--- src/rtl/shift_reg_sequencer.sv ---
// Sequencer for an external 4-bit load/shift-right register: loads a word, issues k shift
// pulses while streaming the shifted-out bits, then captures the final contents.
// Requires 2**CNT_W > WIDTH so the clamped count fits in cnt.
module shift_reg_sequencer #(
    parameter int WIDTH = 4,
    parameter int CNT_W = 3
) (
    input  logic             CLK,
    input  logic             RST,
    input  logic             start,
    input  logic [WIDTH-1:0] din,
    input  logic [CNT_W-1:0] shamt,
    output logic [WIDTH-1:0] reg_d,
    output logic             reg_load,
    output logic             reg_sh,
    input  logic [WIDTH-1:0] reg_q,
    output logic             serial_out,
    output logic             serial_valid,
    output logic [WIDTH-1:0] result,
    output logic             busy,
    output logic             done
);

    typedef enum logic [2:0] {
        IDLE    = 3'd0,
        LOAD    = 3'd1,
        SHIFT   = 3'd2,
        CAPTURE = 3'd3,
        DONE    = 3'd4
    } state_t;

    state_t           state, state_nxt;
    logic [CNT_W-1:0] cnt;
    logic [CNT_W-1:0] k_clamp;
    logic [WIDTH-1:0] d_lat;

    // Shifting more than WIDTH times gives the same all-zero word, so cap the pulse count.
    assign k_clamp = (shamt > CNT_W'(WIDTH)) ? CNT_W'(WIDTH) : shamt;

    always_ff @(posedge CLK or posedge RST) begin
        if (RST) begin
            state <= IDLE;
        end else begin
            state <= state_nxt;
        end
    end

    always_ff @(posedge CLK or posedge RST) begin
        if (RST) begin
            cnt    <= '0;
            d_lat  <= '0;
            result <= '0;
        end else begin
            case (state)
                IDLE: begin
                    if (start) begin
                        d_lat <= din;
                        cnt   <= k_clamp;
                    end
                end
                SHIFT:   cnt    <= cnt - CNT_W'(1);
                CAPTURE: result <= reg_q;
                default: ;
            endcase
        end
    end

    always_comb begin
        state_nxt    = state;
        reg_d        = d_lat;
        reg_load     = 1'b0;
        reg_sh       = 1'b0;
        serial_out   = 1'b0;
        serial_valid = 1'b0;
        busy         = 1'b1;
        done         = 1'b0;
        case (state)
            IDLE: begin
                busy = 1'b0;
                if (start) state_nxt = LOAD;
            end
            LOAD: begin
                reg_load  = 1'b1;
                state_nxt = (cnt == '0) ? CAPTURE : SHIFT;
            end
            SHIFT: begin
                reg_sh       = 1'b1;
                serial_valid = 1'b1;
                serial_out   = reg_q[0];
                // cnt never reaches 0 here; <= 1 keeps a corrupted count from wrapping.
                if (cnt <= CNT_W'(1)) state_nxt = CAPTURE;
            end
            CAPTURE: state_nxt = DONE;
            DONE: begin
                done      = 1'b1;
                state_nxt = IDLE;
            end
            default: begin
                busy      = 1'b0;
                state_nxt = IDLE;
            end
        endcase
    end

endmodule

--- config.mk ---
export PLATFORM = ihp-sg13g2
export DESIGN_NAME = shift_reg_sequencer
export DESIGN_NICKNAME = d
export VERILOG_FILES = /design/src/rtl/shift_reg_sequencer.sv
export SDC_FILE = /design/constraint.sdc
export NUM_CORES = 1
export LEC_CHECK = 0
export BUFFER_PORTS_ARGS = -buffer_cell sg13g2_buf_4
export CAP_MARGIN = 0
export CORE_AREA = 17 17 80 83
export CTS_CLUSTER_DIAMETER = 50
export CTS_CLUSTER_SIZE = 7
export DETAILED_ROUTE_END_ITERATION = 8
export DIE_AREA = 0 0 97 100
export GPL_ROUTABILITY_DRIVEN = 0
export PLACE_DENSITY = 0.68
export SYNTH_ARGS = -nofsm -noshare
export SYNTH_HDL_FRONTEND = slang
export SYNTH_SLANG_ARGS = --single-unit
--- constraint.sdc ---
create_clock -name CLK -period 1.6 [get_ports CLK]
set_input_delay 0.32 -clock CLK [delete_from_list [all_inputs] [get_ports CLK]]
set_output_delay 0.32 -clock CLK [all_outputs]
set_load 0.02 [all_outputs]
==> flow_summary_export.csv, run 1 <==
group,metric,value,unit
sta,pins_over_their_fanout_limit,0,
run,cap_violations,0,
cts,clockRootBuffer,"sg13g2_buf_2",
cells_and_area,final_common_cell,"sg13g2_buf_4",
global_route,number_of_global_route_vias_before_repair,631,
cts,cts_tree,"built",
setup_path,critical_path.most_common_cell,"sg13g2_and2_1",
synth,syn_area,1300,µm²
cells_and_area,finish.net_count,114,
detailed_routing,first_iter_violations,31,
floorplanning,floorplan.die.height,100,µm
detailed_routing,finalWirelength,2420,µm
cells_and_area,final_layout_size_suffix_gt1_frac,0.347,
synth,post_synth_and_or_nand_nor_area_fraction,0.203,
setup_path,critical-path-top-delay-family,"simple AND/OR/NAND/NOR gates",
detailed_routing,remaining_drc_errors,0,
global_route,grt_pass1_wl,3970,µm
setup_path,setup.worst_path.start_class,"register",
setup_path,critPathKind,"reg -> out",
floorplanning,ios,28,
detailed_routing,avgRoutedWirePerCell,24.7,µm
cts,clock_latency,0.18,ns
setup_path,worstPathMaxFanout,8,
detailed_routing,ant_nets_after_route,0,
cells_and_area,final-seq-area,686,µm²
floorplanning,chipWidth,97,µm
detailed_routing,detail_route.vias_per_cell,5.66,
sta,worst_slew_margin_rel,0.908,
cells_and_area,multi_input_area,550,µm²
cells_and_area,final_area,1700,µm²
cts,cts.repair.resized,0,
global_route,antenna_violations_before_repair,0,
sta,final-setup-viol-count,0,
cts,htree_num_levels,1,
synth,post_synth_xor_area_fraction,0.0111,
power_and_ir_drop,power_density,923,nW/µm²
placement,placed_area,1670,µm²
cts,cts_setup_buffers,0,
placement,dp_hpwl,2000,µm
min_path,min_path_type,"in -> reg",
global_route,grt_start_max_net_pins,9,
cts,cts_made_buffers,3,
synth,synth.net_count,83,
sta,tns,0,ns
power_and_ir_drop,pwr-share-clk,0.067,
setup_path,crit_path_cell_trace,"nor2_2 -> and2_1 -> and2_1 -> buf_4",
synth,synth.distinct_cells,25,
setup_path,max_stage_delay,0.28,ns
floorplanning,floorplan.rows,16,
sta,timing.final.max_slew_violations,0,
floorplanning,start_util,0.345,
floorplanning,floorplan.core_area,3770,µm²
power_and_ir_drop,power.internal,1.12,mW
power_and_ir_drop,p_leak,141,nW
power_and_ir_drop,sw_frac_of_total,0.286,
setup_path,worst_ep_required_time,1.28,ns
synth,synth.ff_latch_count,14,
synth,synth_compound_area_frac,0.0821,
sta,finalHoldViolCount,0,
detailed_routing,vias,555,
setup_path,worst_path_max_delay_cell,"sg13g2_dfrbpq_1",
sta,worst_clock_skew,0.00148,ns
synth,portion_of_the_post_synthesis_area_used_by_sequential_elements,0.526,
cells_and_area,num-fill-cells,232,
cts,clk_transition_reported_paths,0.07,ns
synth,largest_family_of_logic_cells_by_synthesized_area,"simple AND/OR/NAND/NOR gates",
cells_and_area,layout_common_cells,"sg13g2_buf_4, sg13g2_dfrbpq_1, sg13g2_mux2_1, sg13g2_a21oi_1",
global_route,grt_usage,0.0390,
setup_path,critical_path.endpoint_type,"primary output",
synth,ys_warn_count,1,
global_route,overflow,0,
floorplanning,floorplan.tapcells,0,
synth,syn_area_per_cell,18.9,µm²
placement,portBuffers,27,
setup_path,path_buf_inv,1,
cells_and_area,insertedDiodeCount,0,
setup_path,cp.arrival,0.96,ns
detailed_routing,firstDrtPassIters,4,
power_and_ir_drop,combPwrFrac,0.417,
cells_and_area,syn2layout_area_growth,30.2,%
sta,finalWorstPathRequiredPeriod,1.28,ns
power_and_ir_drop,seq_power_share,0.516,
cts,clock_tree_buffer_depth,2,
power_and_ir_drop,power.switching,0.447,mW
synth,post_synth_mux_area_share,0.125,
floorplanning,die-area,9700,µm²
status,outcome,"finished, final reports clean",
cts,clock_sinks,14,
synth,netlist_instances,69,
sta,setup_repair_after_global_routing_missed_its_margin,"no",
power_and_ir_drop,vdd_ir_drop_max,6600,µV
sta,worst-slew-pin-transition,0.232,ns
cts,holdBufCountCts,0,
sta,period_share,0.801,
sta,fmax,781,MHz
## path summary, 6_finish.rpt
kind,start,to,slack [ns],depth (start not counted)
max,state[2],serial_out,0.32,4
min in group asynchronous,RST,state[2],0.50,2
max in group asynchronous,RST,state[1],0.80,3
min,shamt[1],cnt[1],0.32,3
min reg2reg,result[2],result[2],0.33,1
max reg2reg,state[2],reg_d[3],0.65,3
## through the flow
stage,utilization,setup WS [ns],total power [mW],cells,hold slack [ns]
global placement,0.442,0.531,1.47,95,0.313
detailed placement,0.442,0.510,1.48,95,0.312
finish,0.450,0.319,1.57,98,0.321
floorplan,-,0.608,1.22,69,0.293
global route,0.450,0.189,1.66,98,0.308
CTS,0.450,0.290,1.58,98,0.314
## Yosys cell counts
cell / instances / area (µm²)
sg13g2_a21o_1: 1 / 12.7
sg13g2_or2_1: 2 / 18.1
sg13g2_or3_2: 1 / 14.5
sg13g2_buf_8: 1 / 23.6
sg13g2_or3_1: 1 / 12.7
sg13g2_nor2b_1: 5 / 45.4
sg13g2_nand2b_1: 3 / 27.2
sg13g2_nor2_1: 2 / 14.5
sg13g2_nand3b_1: 1 / 12.7
sg13g2_a22oi_1: 1 / 10.8
sg13g2_buf_2: 1 / 9.07
sg13g2_and2_1: 5 / 45.4
sg13g2_nor4_1: 1 / 10.9
sg13g2_a21oi_1: 6 / 54.4
sg13g2_dfrbpq_1: 14 / 686
sg13g2_xnor2_1: 1 / 14.5
sg13g2_mux2_1: 9 / 163
sg13g2_buf_1: 1 / 7.26
sg13g2_or4_1: 1 / 14.5
sg13g2_inv_1: 5 / 27.2
sg13g2_nand2_1: 2 / 14.5
sg13g2_nand2_2: 1 / 10.9
sg13g2_a221oi_1: 2 / 29.0
sg13g2_nor2_2: 1 / 10.9
sg13g2_nor2b_2: 1 / 12.7
## cells by family after synthesis
| group | count (synthesis) |
|---|---|
| multiplexers | 9 |
| XOR/XNOR | 1 |
| AND/OR/NAND/NOR | 27 |
| AO/OA/AOI/OAI | 10 |
| flip-flops | 14 |
| buffers and inverters | 8 |
## worst register-to-register path, delay by kind of cell, from the launching register on
kind	cells	stage delay, ns
simple gates	2	0.37
mux	1	0.20
flops	1	0.28
## routing by layer
layer | wire length (µm) | vias to the layer above | GRT usage
Metal1 | - | 305 | -
Metal2 | 1280 | 246 | 0.0986
Metal4 | 26 | 0 | 0
Metal5 | 0 | - | 0
Metal3 | 1110 | 4 | 0.0627
## power by group through the flow
| stage | clock network [mW] | registers, mW | logic, mW |
|---|---|---|---|
| after floorplan | 0 | 0.840 | 0.376 |
| after global placement | 0 | 0.814 | 0.657 |
| after detailed placement | 0 | 0.821 | 0.661 |
| after CTS | 0.108 | 0.811 | 0.664 |
| after global routing | 0.120 | 0.832 | 0.710 |
| final | 0.105 | 0.809 | 0.653 |
## state kept, by name, indices dropped and copies added (netlist names)
register  cells
state         3
cnt           3
result        4
reg_d         4
## final cells by class
class	instances	area share
repair buffers	29	0.240
multi-input cells	47	0.324
inverters	5	0.0160
flip-flops and latches	14	0.404
clock buffers	3	0.0160
Note: power is estimated with default switching activity, not from simulation.
==> inputs of run 2 (changes only) <==
Clock period 1.6 ns to 1.2 ns, I/O delays scaled along.
==> run 2 against run 1 <==
Effect of this change:
- non-clock buffer count is 1 higher
- sequential power is 33% higher
- first-iteration DRC count is 19% lower
- register-to-register slack worse by 0.40 ns
- clock skew is 0.0038 ns higher
- highest routed layer is now Metal3
- global-route usage is 0.26 points lower
- routed wire length is 2.1% lower
- critical path depth stayed put
- largest cell class unchanged
- via count is 3.2% lower
- die area stayed put
- clock power is 32% higher
- critical endpoint unchanged
- sequential share of layout area is 0.43 points lower
==> flow_summary_export.csv, run 2 (synthesis results as in run 1) <==
group,metric,value,unit
cts,htree_num_levels,1,
power_and_ir_drop,vdd_ir_drop_max,7260,µV
setup_path,cp.arrival,0.82,ns
setup_path,setup.worst_path.start_class,"register",
global_route,number_of_global_route_vias_before_repair,596,
setup_path,worst_ep_required_time,0.96,ns
sta,timing.final.max_slew_violations,0,
sta,tns,0,ns
cells_and_area,layout.cells.non_filler,99,
cts,cts_made_buffers,3,
sta,fmax,947,MHz
power_and_ir_drop,power_density,1220,nW/µm²
detailed_routing,avgRoutedWirePerCell,23.9,µm
power_and_ir_drop,sw_frac_of_total,0.284,
cells_and_area,finish.net_count,115,
global_route,grt_usage,0.0364,
global_route,grt_pass1_wl,3770,µm
power_and_ir_drop,seq_power_share,0.515,
cts,clock_sinks,14,
floorplanning,floorplan.tapcells,0,
floorplanning,floorplan.core_area,3770,µm²
floorplanning,floorplan.die.height,100,µm
floorplanning,floorplan.rows,16,
detailed_routing,first_iter_violations,25,
setup_path,worstPathMaxFanout,8,
cts,clock_latency,0.17,ns
power_and_ir_drop,combPwrFrac,0.419,
detailed_routing,metal4_length,0,µm
power_and_ir_drop,power.switching,0.596,mW
cts,clk_transition_reported_paths,0.08,ns
status,outcome,"finished, final reports clean",
cells_and_area,layout_common_cells,"sg13g2_buf_4, sg13g2_dfrbpq_1, sg13g2_mux2_1, sg13g2_a21oi_1",
detailed_routing,metal3RoutedLength,1080,µm
setup_path,critPathKind,"reg -> out",
detailed_routing,vias,537,
placement,portBuffers,27,
sta,pins_over_their_fanout_limit,0,
sta,finalWorstSetupSlack,0.144,ns
cells_and_area,final_area,1720,µm²
power_and_ir_drop,power.internal,1.50,mW
cts,clock_tree_buffer_depth,2,
detailed_routing,ant_nets_after_route,0,
sta,finalHoldViolCount,0,
detailed_routing,detail_route.vias_per_cell,5.42,
cells_and_area,final_layout_size_suffix_gt1_frac,0.374,
sta,setup_repair_after_global_routing_missed_its_margin,"no",
placement,post-place-cells,95,
sta,period_share,0.880,
floorplanning,chipWidth,97,µm
floorplanning,start_util,0.345,
detailed_routing,finalWirelength,2370,µm
detailed_routing,firstDrtPassIters,2,
power_and_ir_drop,p_leak,141,nW
power_and_ir_drop,pwr-share-clk,0.066,
placement,dp_hpwl,1950,µm
placement,placed_area,1690,µm²
sta,final-setup-viol-count,0,
detailed_routing,remaining_drc_errors,0,
sta,worst-slew-pin-transition,0.237,ns
sta,worst_clock_skew,0.00527,ns
global_route,antenna_violations_before_repair,0,
sta,finalWorstPathRequiredPeriod,1.06,ns
power_and_ir_drop,report.power.total,2.10,mW
sta,worst_slew_margin_rel,0.905,
cts,cts_tree,"built",
cells_and_area,syn2layout_area_growth,32.3,%
floorplanning,ios,28,
floorplanning,die-area,9700,µm²
detailed_routing,routed_metal2_length,1290,µm
run,cap_violations,0,
placement,pre_cts_slack,0.205,ns
cells_and_area,insertedDiodeCount,0,
cts,clockRootBuffer,"sg13g2_buf_2",
global_route,grt_start_max_net_pins,9,
global_route,overflow,0,
min_path,min_path_type,"in -> reg",
cells_and_area,final_common_cell,"sg13g2_buf_4",
setup_path,critical_path.endpoint_type,"primary output",
-- run 2: cell types whose count changed in the layout (fill, tap and decap cells not counted) --
| cell | before | now |
|---|---|---|
| sg13g2_dfrbpq_2 | 0 | 2 |
| sg13g2_dfrbpq_1 | 14 | 12 |
| sg13g2_buf_8 | 0 | 1 |
-- run 2: layout make-up --
cell class,count,area [µm²]
timing repair buffer,30,430
fill,224,2050
inverter,5,27.2
multi-input combinational,47,550
sequential,14,689
clock buffer,3,27.2
-- run 2: final timing paths --
| path | from | end | slack (ns) | cells after the start |
|---|---|---|---|---|
| worst max-delay path | state[2] | serial_out | 0.14 | 4 |
| worst min-delay path | shamt[1] | cnt[1] | 0.24 | 3 |
| worst max register to register | state[2] | reg_d[2] | 0.25 | 4 |
| worst min register to register | state[2] | state[1] | 0.32 | 1 |
| max in group asynchronous | RST | result[3] | 0.62 | 3 |
| min in group asynchronous | RST | cnt[2] | 0.46 | 2 |
-- run 2: worst max-delay path: stages, from the launching register on --
cell	delay, ns
sg13g2_dfrbpq_2	0.25
sg13g2_nor2_2	0.07
sg13g2_and2_1	0.13
sg13g2_and2_1	0.10
sg13g2_buf_4	0.10
-- run 2: per-stage QoR --
stage	hold WS, ns	utilization
after global placement	0.311	0.447
after CTS	0.237	0.455
final	0.237	0.457
after floorplan	0.293	-
after global routing	0.228	0.457
after detailed placement	0.315	0.447
-- run 2: repair_timing --
| item | in CTS | in global routing |
|---|---|---|
| hold buffers | 0 | 0 |
| setup buffers | 0 | 1 |
| pin swaps | 1 | 1 |
| endpoints found under the setup margin | 1 | 1 |
| gates resized for setup | 2 | 0 |
| endpoints found under the hold margin | 0 | 0 |
-- run 2: power by group through the flow --
stage	Sequential [mW]	Clock, mW	Combinational (mW)
final	1.08	0.139	0.880
after global routing	1.11	0.157	0.953
after CTS	1.09	0.143	0.889
after detailed placement	1.10	0	0.881
after global placement	1.09	0	0.869
after floorplan	1.12	0	0.502
-- run 2: routing by layer --
metal   vias up  part of all wire  track usage
Metal3        0              0.45       0.0581
Metal4        0                 0            0
Metal1      306                 -            -
Metal5        -                 0            0
Metal2      231              0.54       0.0927
==> inputs of run 3 (changes only) <==
Settings changed: REMOVE_ABC_BUFFERS from default to 1.
==> run 3 against run 2 <==
Effect of this change:
- cell area grew 0.42%
- utilization rose by 0.19 points
- global-route usage hardly changed
- total power is essentially flat
- sequential cell count unchanged
- worst setup slack got worse by 0.039 ns
- combinational power up 0.5%
- largest power group unchanged
==> flow_summary_export.csv, run 3 (synthesis results as in run 1) <==
group,metric,value,unit
status,outcome,"finished, final reports clean",
setup_path,setup.worst_path.start_class,"register",
sta,pins_over_their_fanout_limit,0,
floorplanning,ios,28,
setup_path,critical_path.endpoint_type,"primary output",
detailed_routing,firstDrtPassIters,4,
min_path,min_path_type,"in -> reg",
detailed_routing,vias,541,
cells_and_area,post-route-util,0.459,
detailed_routing,metal3RoutedLength,971,µm
floorplanning,chipWidth,97,µm
placement,portBuffers,27,
sta,period_share,0.913,
cells_and_area,final-seq-area,689,µm²
setup_path,critical_path.most_common_cell,"sg13g2_and2_1",
cells_and_area,finish.net_count,116,
detailed_routing,ant_nets_after_route,0,
detailed_routing,finalWirelength,2310,µm
global_route,overflow,0,
setup_path,worst_path_max_delay_cell,"sg13g2_dfrbpq_2",
cts,clk_transition_reported_paths,0.07,ns
setup_path,crit_path_cell_trace,"nor2_2 -> and2_1 -> and2_1 -> buf_4",
cts,cts_made_buffers,3,
sta,worst_slew_margin_rel,0.910,
detailed_routing,detail_route.vias_per_cell,5.41,
sta,worst_clock_skew,0.00178,ns
cells_and_area,layout_common_cells,"sg13g2_buf_4, sg13g2_dfrbpq_1, sg13g2_mux2_1, sg13g2_a21oi_1",
global_route,grt_pass1_wl,3740,µm
sta,tns,0,ns
global_route,grt_usage,0.0369,
placement,dp_hpwl,1910,µm
floorplanning,floorplan.die.height,100,µm
floorplanning,die-area,9700,µm²
setup_path,critical-path-top-delay-family,"simple AND/OR/NAND/NOR gates",
cts,clock_tree_buffer_depth,2,
global_route,number_of_global_route_vias_before_repair,580,
setup_path,worst_ep_required_time,0.96,ns
sta,fmax,913,MHz
floorplanning,floorplan.rows,16,
cells_and_area,multi_input_area,550,µm²
cells_and_area,final_layout_size_suffix_gt1_frac,0.370,
sta,worst-slew-pin-transition,0.224,ns
setup_path,critPathKind,"reg -> out",
setup_path,cp.arrival,0.86,ns
power_and_ir_drop,vdd_ir_drop_max,4560,µV
cts,clockRootBuffer,"sg13g2_buf_2",
sta,timing.final.max_slew_violations,0,
global_route,grt_start_max_net_pins,9,
cts,htree_num_levels,1,
cells_and_area,syn2layout_area_growth,32.9,%
cts,clock_sinks,14,
global_route,antenna_violations_before_repair,0,
floorplanning,start_util,0.345,
floorplanning,floorplan.core_area,3770,µm²
detailed_routing,avgRoutedWirePerCell,23.1,µm
power_and_ir_drop,p_leak,140,nW
power_and_ir_drop,power_density,1210,nW/µm²
sta,finalHoldViolCount,0,
cells_and_area,insertedDiodeCount,0,
detailed_routing,first_iter_violations,54,
sta,final-setup-viol-count,0,
floorplanning,floorplan.tapcells,0,
cts,clock_latency,0.17,ns
cells_and_area,final_common_cell,"sg13g2_buf_4",
run,cap_violations,0,
setup_path,worstPathMaxFanout,8,
detailed_routing,metal4_length,23,µm
setup_path,path_buf_inv,1,
cells_and_area,num-fill-cells,227,
detailed_routing,routed_metal2_length,1310,µm
sta,finalWorstPathRequiredPeriod,1.10,ns
sta,setup_repair_after_global_routing_missed_its_margin,"no",
detailed_routing,remaining_drc_errors,0,
cts,cts_tree,"built",
setup_path,max_stage_delay,0.24,ns
-- run 3: final timing paths --
check	cells past startpoint	to	start	slack (ns)
worst max register to register	4	reg_d[1]	state[2]	0.27
worst min-delay path	2	result[1]	reg_q[1]	0.25
worst max-delay path	4	serial_out	state[2]	0.10
max in group asynchronous	3	state[1]	RST	0.64
worst min register to register	1	state[0]	state[2]	0.33
min in group asynchronous	2	reg_d[1]	RST	0.45
-- run 3: through the flow --
step / worst slack [ns] / cells / hold slack [ns] / instance area [µm²] / total power [mW]
floorplan: 0.219 / 66 / 0.293 / 1260 / 1.58
global placement: 0.228 / 95 / 0.313 / 1690 / 1.96
detailed placement: 0.215 / 95 / 0.314 / 1690 / 1.98
CTS: 0.0316 / 98 / 0.241 / 1710 / 2.11
global route: 0.0355 / 100 / 0.229 / 1730 / 2.24
finish: 0.104 / 100 / 0.247 / 1730 / 2.10
-- run 3: power by group --
part	switching, mW	internal, mW
clock	0.0872	0.0503
combinational	0.366	0.518
sequential	0.137	0.942
-- run 3: final cells by class --
cell class	count	share of cell area
clock buffer	3	0.0157
inverter	5	0.0157
multi-input combinational	47	0.318
sequential	14	0.398
timing repair buffer	31	0.253
-- run 3: timing repair --
item,in CTS,in global routing
hold buffers,0,0
setup buffers,0,2
endpoints found under the setup margin,1,1
pin swaps,0,1
resized for setup,1,1
-- run 3: metal layers --
| layer | global-route usage | part of all wire |
|---|---|---|
| Metal4 | 0 | 0.010 |
| Metal3 | 0.0551 | 0.42 |
| Metal2 | 0.0991 | 0.57 |
| Metal5 | 0 | 0 |
